--- src/rtl/pe_sequencer.sv ---
// Control sequencer for one PE: loads stationary weights, streams MAC elements, returns the sum.
// Optional perf counters: define PE_SEQ_PERF_EN.
module pe_sequencer #(
  parameter int IN_PRECISION  = 16,
  parameter int OUT_PRECISION = 32,
  parameter int REG_SIZE      = 4,
  parameter int LEN_W         = 8
) (
  input  logic                     clk,
  input  logic                     rst_n,
  input  logic                     wgt_valid,
  output logic                     wgt_ready,
  input  logic [IN_PRECISION-1:0]  wgt_data,
  input  logic                     cmd_valid,
  output logic                     cmd_ready,
  input  logic [LEN_W-1:0]         cmd_len,
  input  logic                     cmd_reuse,
  input  logic                     act_valid,
  output logic                     act_ready,
  input  logic [IN_PRECISION-1:0]  act_data,
  input  logic [IN_PRECISION-1:0]  act_wgt,
  output logic                     res_valid,
  input  logic                     res_ready,
  output logic [OUT_PRECISION-1:0] res_data,
  output logic [IN_PRECISION-1:0]  pe_act,
  output logic [IN_PRECISION-1:0]  pe_wgt,
  output logic                     pe_store,
  output logic                     pe_reuse,
  output logic                     pe_update_out,
  output logic [REG_SIZE-1:0]      pe_addr,
  input  logic [OUT_PRECISION-1:0] pe_out
`ifdef PE_SEQ_PERF_EN
  ,
  output logic [31:0]              perf_mac_cnt,
  output logic [31:0]              perf_stall_cnt
`endif
);

  localparam int PW = (REG_SIZE > 2) ? $clog2(REG_SIZE) : 1;
  localparam logic [PW-1:0] PTR_FIRST = PW'(1);
  localparam logic [PW-1:0] PTR_LAST  = PW'(REG_SIZE - 1);

  localparam logic [2:0] S_IDLE    = 3'd0;
  localparam logic [2:0] S_MAC     = 3'd1;
  localparam logic [2:0] S_FLUSH   = 3'd2;
  localparam logic [2:0] S_CAPTURE = 3'd3;
  localparam logic [2:0] S_HOLD    = 3'd4;

  logic [2:0]       state;
  logic             live;
  logic [PW-1:0]    wr_ptr;
  logic [PW-1:0]    rd_ptr;
  logic [LEN_W-1:0] len_q;
  logic [LEN_W-1:0] cnt;
  logic             reuse_q;
  logic             idle;
  logic             wgt_fire;
  logic             cmd_fire;
  logic             act_fire;

  // live keeps the ready outputs low while reset is held
  assign idle      = (state == S_IDLE) && live;
  assign cmd_ready = idle;
  assign wgt_ready = idle && !cmd_valid;
  assign act_ready = (state == S_MAC);
  assign res_valid = (state == S_HOLD);
  assign wgt_fire  = wgt_valid && wgt_ready;
  assign cmd_fire  = cmd_valid && cmd_ready;
  assign act_fire  = act_valid && act_ready;

  always_comb begin
    pe_act        = '0;
    pe_wgt        = '0;
    pe_store      = 1'b0;
    pe_reuse      = 1'b0;
    pe_update_out = 1'b0;
    pe_addr       = '0;
    if (wgt_fire) begin
      pe_store = 1'b1;
      pe_addr  = REG_SIZE'(wr_ptr);
      pe_wgt   = wgt_data;
    end
    if (act_fire) begin
      pe_act   = act_data;
      pe_wgt   = act_wgt;
      pe_reuse = reuse_q;
      pe_addr  = reuse_q ? REG_SIZE'(rd_ptr) : '0;
    end
    if (state == S_FLUSH) pe_update_out = 1'b1;
  end

  always_ff @(posedge clk or negedge rst_n) begin
    if (!rst_n) begin
      state    <= S_IDLE;
      live     <= 1'b0;
      wr_ptr   <= PTR_FIRST;
      rd_ptr   <= PTR_FIRST;
      len_q    <= '0;
      cnt      <= '0;
      reuse_q  <= 1'b0;
      res_data <= '0;
    end else begin
      live <= 1'b1;
      if (wgt_fire)
        wr_ptr <= (wr_ptr == PTR_LAST) ? PTR_FIRST : wr_ptr + 1'b1;
      case (state)
        S_IDLE: begin
          if (cmd_fire) begin
            len_q   <= cmd_len;
            reuse_q <= cmd_reuse;
            rd_ptr  <= PTR_FIRST;
            cnt     <= '0;
            state   <= (cmd_len == '0) ? S_FLUSH : S_MAC;
          end
        end
        S_MAC: begin
          if (act_fire) begin
            cnt    <= cnt + 1'b1;
            rd_ptr <= (rd_ptr == PTR_LAST) ? PTR_FIRST : rd_ptr + 1'b1;
            if (cnt == len_q - LEN_W'(1)) state <= S_FLUSH;
          end
        end
        S_FLUSH:   state <= S_CAPTURE;
        S_CAPTURE: begin
          res_data <= pe_out;
          state    <= S_HOLD;
        end
        S_HOLD:    if (res_ready) state <= S_IDLE;
        default:   state <= S_IDLE;
      endcase
    end
  end

`ifdef PE_SEQ_PERF_EN
  always_ff @(posedge clk or negedge rst_n) begin
    if (!rst_n) begin
      perf_mac_cnt   <= '0;
      perf_stall_cnt <= '0;
    end else begin
      if (act_fire && perf_mac_cnt != '1)
        perf_mac_cnt <= perf_mac_cnt + 1'b1;
      if (state == S_MAC && !act_valid && perf_stall_cnt != '1)
        perf_stall_cnt <= perf_stall_cnt + 1'b1;
    end
  end
`endif

endmodule

--- config.mk ---
export PLATFORM = asap7
export DESIGN_NAME = pe_sequencer
export DESIGN_NICKNAME = d
export VERILOG_FILES = /design/src/rtl/pe_sequencer.sv
export SDC_FILE = /design/constraint.sdc
export NUM_CORES = 1
export LEC_CHECK = 0
export BUFFER_PORTS_ARGS = -buffer_cell BUFx2_ASAP7_75t_R
export CORE_MARGIN = 1.5
export CORE_UTILIZATION = 49
export CORNER = TC
export DETAILED_ROUTE_END_ITERATION = 12
export PLACE_DENSITY = 0.82
export RECOVER_POWER = 50
export SLEW_MARGIN = 20
export SYNTH_ARGS = -nofsm -noshare
export SYNTH_HDL_FRONTEND = slang
export SYNTH_SLANG_ARGS = --single-unit
--- constraint.sdc ---
# times in ps, capacitances in fF
create_clock -name clk -period 380 [get_ports clk]
set_clock_uncertainty 15 [all_clocks]
set_input_delay 76 -clock clk [delete_from_list [all_inputs] [get_ports clk]]
set_output_delay 76 -clock clk [all_outputs]
set_load 2 [all_outputs]
==> results.yml <==
critical_path:
  path_max_fanout: 5
  cp.required_ps: 289
  arrival_ps: 291
  crit_type: "reg2out"
  worstSetupStartpointType: "register"
  worstSetupEndpointType: "output pin"
yosys:
  synth_seq_cells: 57
  yosys-top-cells-count: "DFFASRHQNx1, AND2x2, INVx1, AO21x1, NAND2x1"
  syn_avg_cell_area_um2: 0.1401
  async_reset_ff_frac: 1.000
  synth.most_common_cell: "DFFASRHQNx1"
  synth_area_um2: 47.65
  synth_cell_types: 41
  ys.flop_type: "DFFASRHQNx1"
  ys_seq_area_frac: 0.4535
  synth_top_area_frac: 0.4535
  synthTopCellsByArea: "DFFASRHQNx1, AND2x2, AO21x1"
  synth_largest_area_cell: "DFFASRHQNx1"
  synth_cells: 340
  yosysWarnings: 1
pwr:
  power_uw: 996.0
  power_density_nw_per_um2: 14930
  vdd.ir_drop.worst_mv: 4.961
  leakage_nw: 52.93
timing:
  finalHoldViolCount: 0
  period_needed_ps: 382.1
  setup_viol_count_final: 7
  drv_slew: 0
  grt_setup_unrepaired: "yes"
  tightestPinTransition_ps: 147.5
  slew_headroom: 0.5391
  worst_slack_ps: -2.087
  finalCritPeriodShare: 1.005
  fmax_ghz: 2.617
floorplanning:
  start_util: 0.4988
  dieArea_um2: 165.4
  rows: 36
  dieWidth_um: 12.86
  core_um2: 95.53
  ios: 170
  die_h_um: 12.86
clock_network:
  cts_tree: "done"
  cts.sinks: 57
  cts-htree-levels: 3
  ctsRootBufferMaster: "BUFx2"
  clock_path_buffers: 2
  clk_pin_slew_ps: 30
  cts_buffers: 9
  clk_latency_ps: 62
global_route:
  grt_pass1_vias: 3850
  grtUsageTotal: 0.08736
  grt_overflow: 0
  grt_max_degree: 37
  grt_pass1_wl_mm: 1.882
layout:
  multi_input_area_um2: 21.87
  area_growth_pct: 40.00
  nets: 672
  fillers: 525
  utilization: 0.6983
  post-route-cell-area_um2: 66.70
  regArea_um2: 21.61
  drive_gt1_frac: 0.5120
  insertedDiodeCount: 0
  final_cells: 654
routing:
  m4RoutedLength_um: 151
  wirelength_mm: 1.245
  wl_m2_um: 406
  routed_wire_length_per_instance_um: 1.904
  dr.pass1.iters: 4
  ant_nets: 0
  drc: 0
  drt_first_iter_violations: 91
  vias_per_cell: 6.349
  vias: 4152
  detailroute.wirelength.m3_um: 581
place:
  gp_congestion: 0.5617
  hpwl_um: 993.7
  place_area_um2: 63.36
  io_buffers: 167
  dp.cells: 627
run:
  cap_violations: 0
outcome:
  status: "finished, violations left"
  failed_checks: "setup timing"
worst_hold_path:
  hold_class: "in2async"
[per-layer routing]
layer | up-vias | part of all wire | global-route usage
M1 | 1540 | - | -
M2 | 2096 | 0.33 | 0.1898
M3 | 385 | 0.47 | 0.1654
M4 | 127 | 0.12 | 0.02743
M5 | 4 | 0.084 | 0.04826
M6 | 0 | 0 | 0
M7 | - | 0 | 0
[final timing paths]
path	startpoint	end	slack (ps)	cells past startpoint
max in group asynchronous	rst_n	res_data[27]$_DFFE_PN0P_	219	2
setup reg to reg	state[1]$_DFFE_PN0P_	rd_ptr[1]$_DFFE_PN0P_	61	7
min in group clk	cmd_reuse	reuse_q$_DFFE_PN0P_	16	2
hold / removal	rst_n	res_data[10]$_DFFE_PN0P_	7	1
hold reg to reg	wr_ptr[0]$_DFFE_PN1P_	wr_ptr[0]$_DFFE_PN1P_	42	1
setup / recovery	state[1]$_DFFE_PN0P_	pe_wgt[12]	-2	6
[worst max-delay path: stages, from the launching register on]
cell,delay [ps]
DFFASRHQNx1,74
AND4x1,31
AND2x4,22
NAND2x2,24
INVx2,18
AO32x2,40
BUFx6f,19
[layout make-up]
class | count | share of cell area
multi-input combinational | 211 | 0.3279
clock inverter | 3 | 0.003716
timing repair buffer | 185 | 0.2177
tap | 72 | 0.03148
timing repair inverter | 2 | 0.001967
inverter | 51 | 0.03432
sequential | 57 | 0.3239
tie | 60 | 0.03934
clock buffer | 13 | 0.01967
[through the flow]
| step | setup WS (ps) | TNS (ps) | hold WS [ps] |
|---|---|---|---|
| floorplan | 54.64 | 0 | 34.33 |
| global placement | 42.43 | 0 | 43.73 |
| detailed placement | 37.71 | 0 | 44.51 |
| CTS | -0.3383 | -0.4925 | 7.187 |
| global route | -12.88 | -170.9 | 6.093 |
| finish | -2.087 | -10.73 | 7.386 |
[placed cells by master, fill, tap and decap left out, types with 7 or more instances in the layout]
master,n
AO21x1,42
BUFx6f,9
AND3x1,11
BUFx2,160
INVx1,50
TIEHIx1,58
BUFx3,26
AO32x1,7
OA21x2,9
OR3x1,7
NAND2x1,19
AO32x2,9
AND2x2,50
DFFASRHQNx1,57
[cell families after synthesis]
logic type,count (synthesis),synth area share
and+or+nand+nor,117,0.2316
buffers and inverters,71,0.09058
DFF,57,0.4535
AOI/OAI and AO/OA,81,0.1815
xor gates and xnor gates,12,0.04100
other,2,0.001836
[state kept, by name, summed over array words and instances (netlist names)]
| signal | cells |
|---|---|
| state | 3 |
| rd_ptr | 2 |
| wr_ptr | 2 |
| reuse_q | 1 |
| cnt | 8 |
| res_data | 32 |
| len_q | 8 |
| live | 1 |
[report_power, final]
group / internal [mW] / switching, mW
sequential: 0.276 / 0.0548
clock: 0.0602 / 0.0651
combinational: 0.274 / 0.266
total: 0.610 / 0.386
[repair_timing]
| action | CTS | global route |
|---|---|---|
| setup endpoints to repair | 33 | 35 |
| cloned | 2 | 1 |
| hold buffers | 0 | 0 |
| gates resized for setup | 13 | 17 |
| pin swaps | 4 | 7 |
| setup buffers | 6 | 2 |
Power figures use the tool's default switching activity.
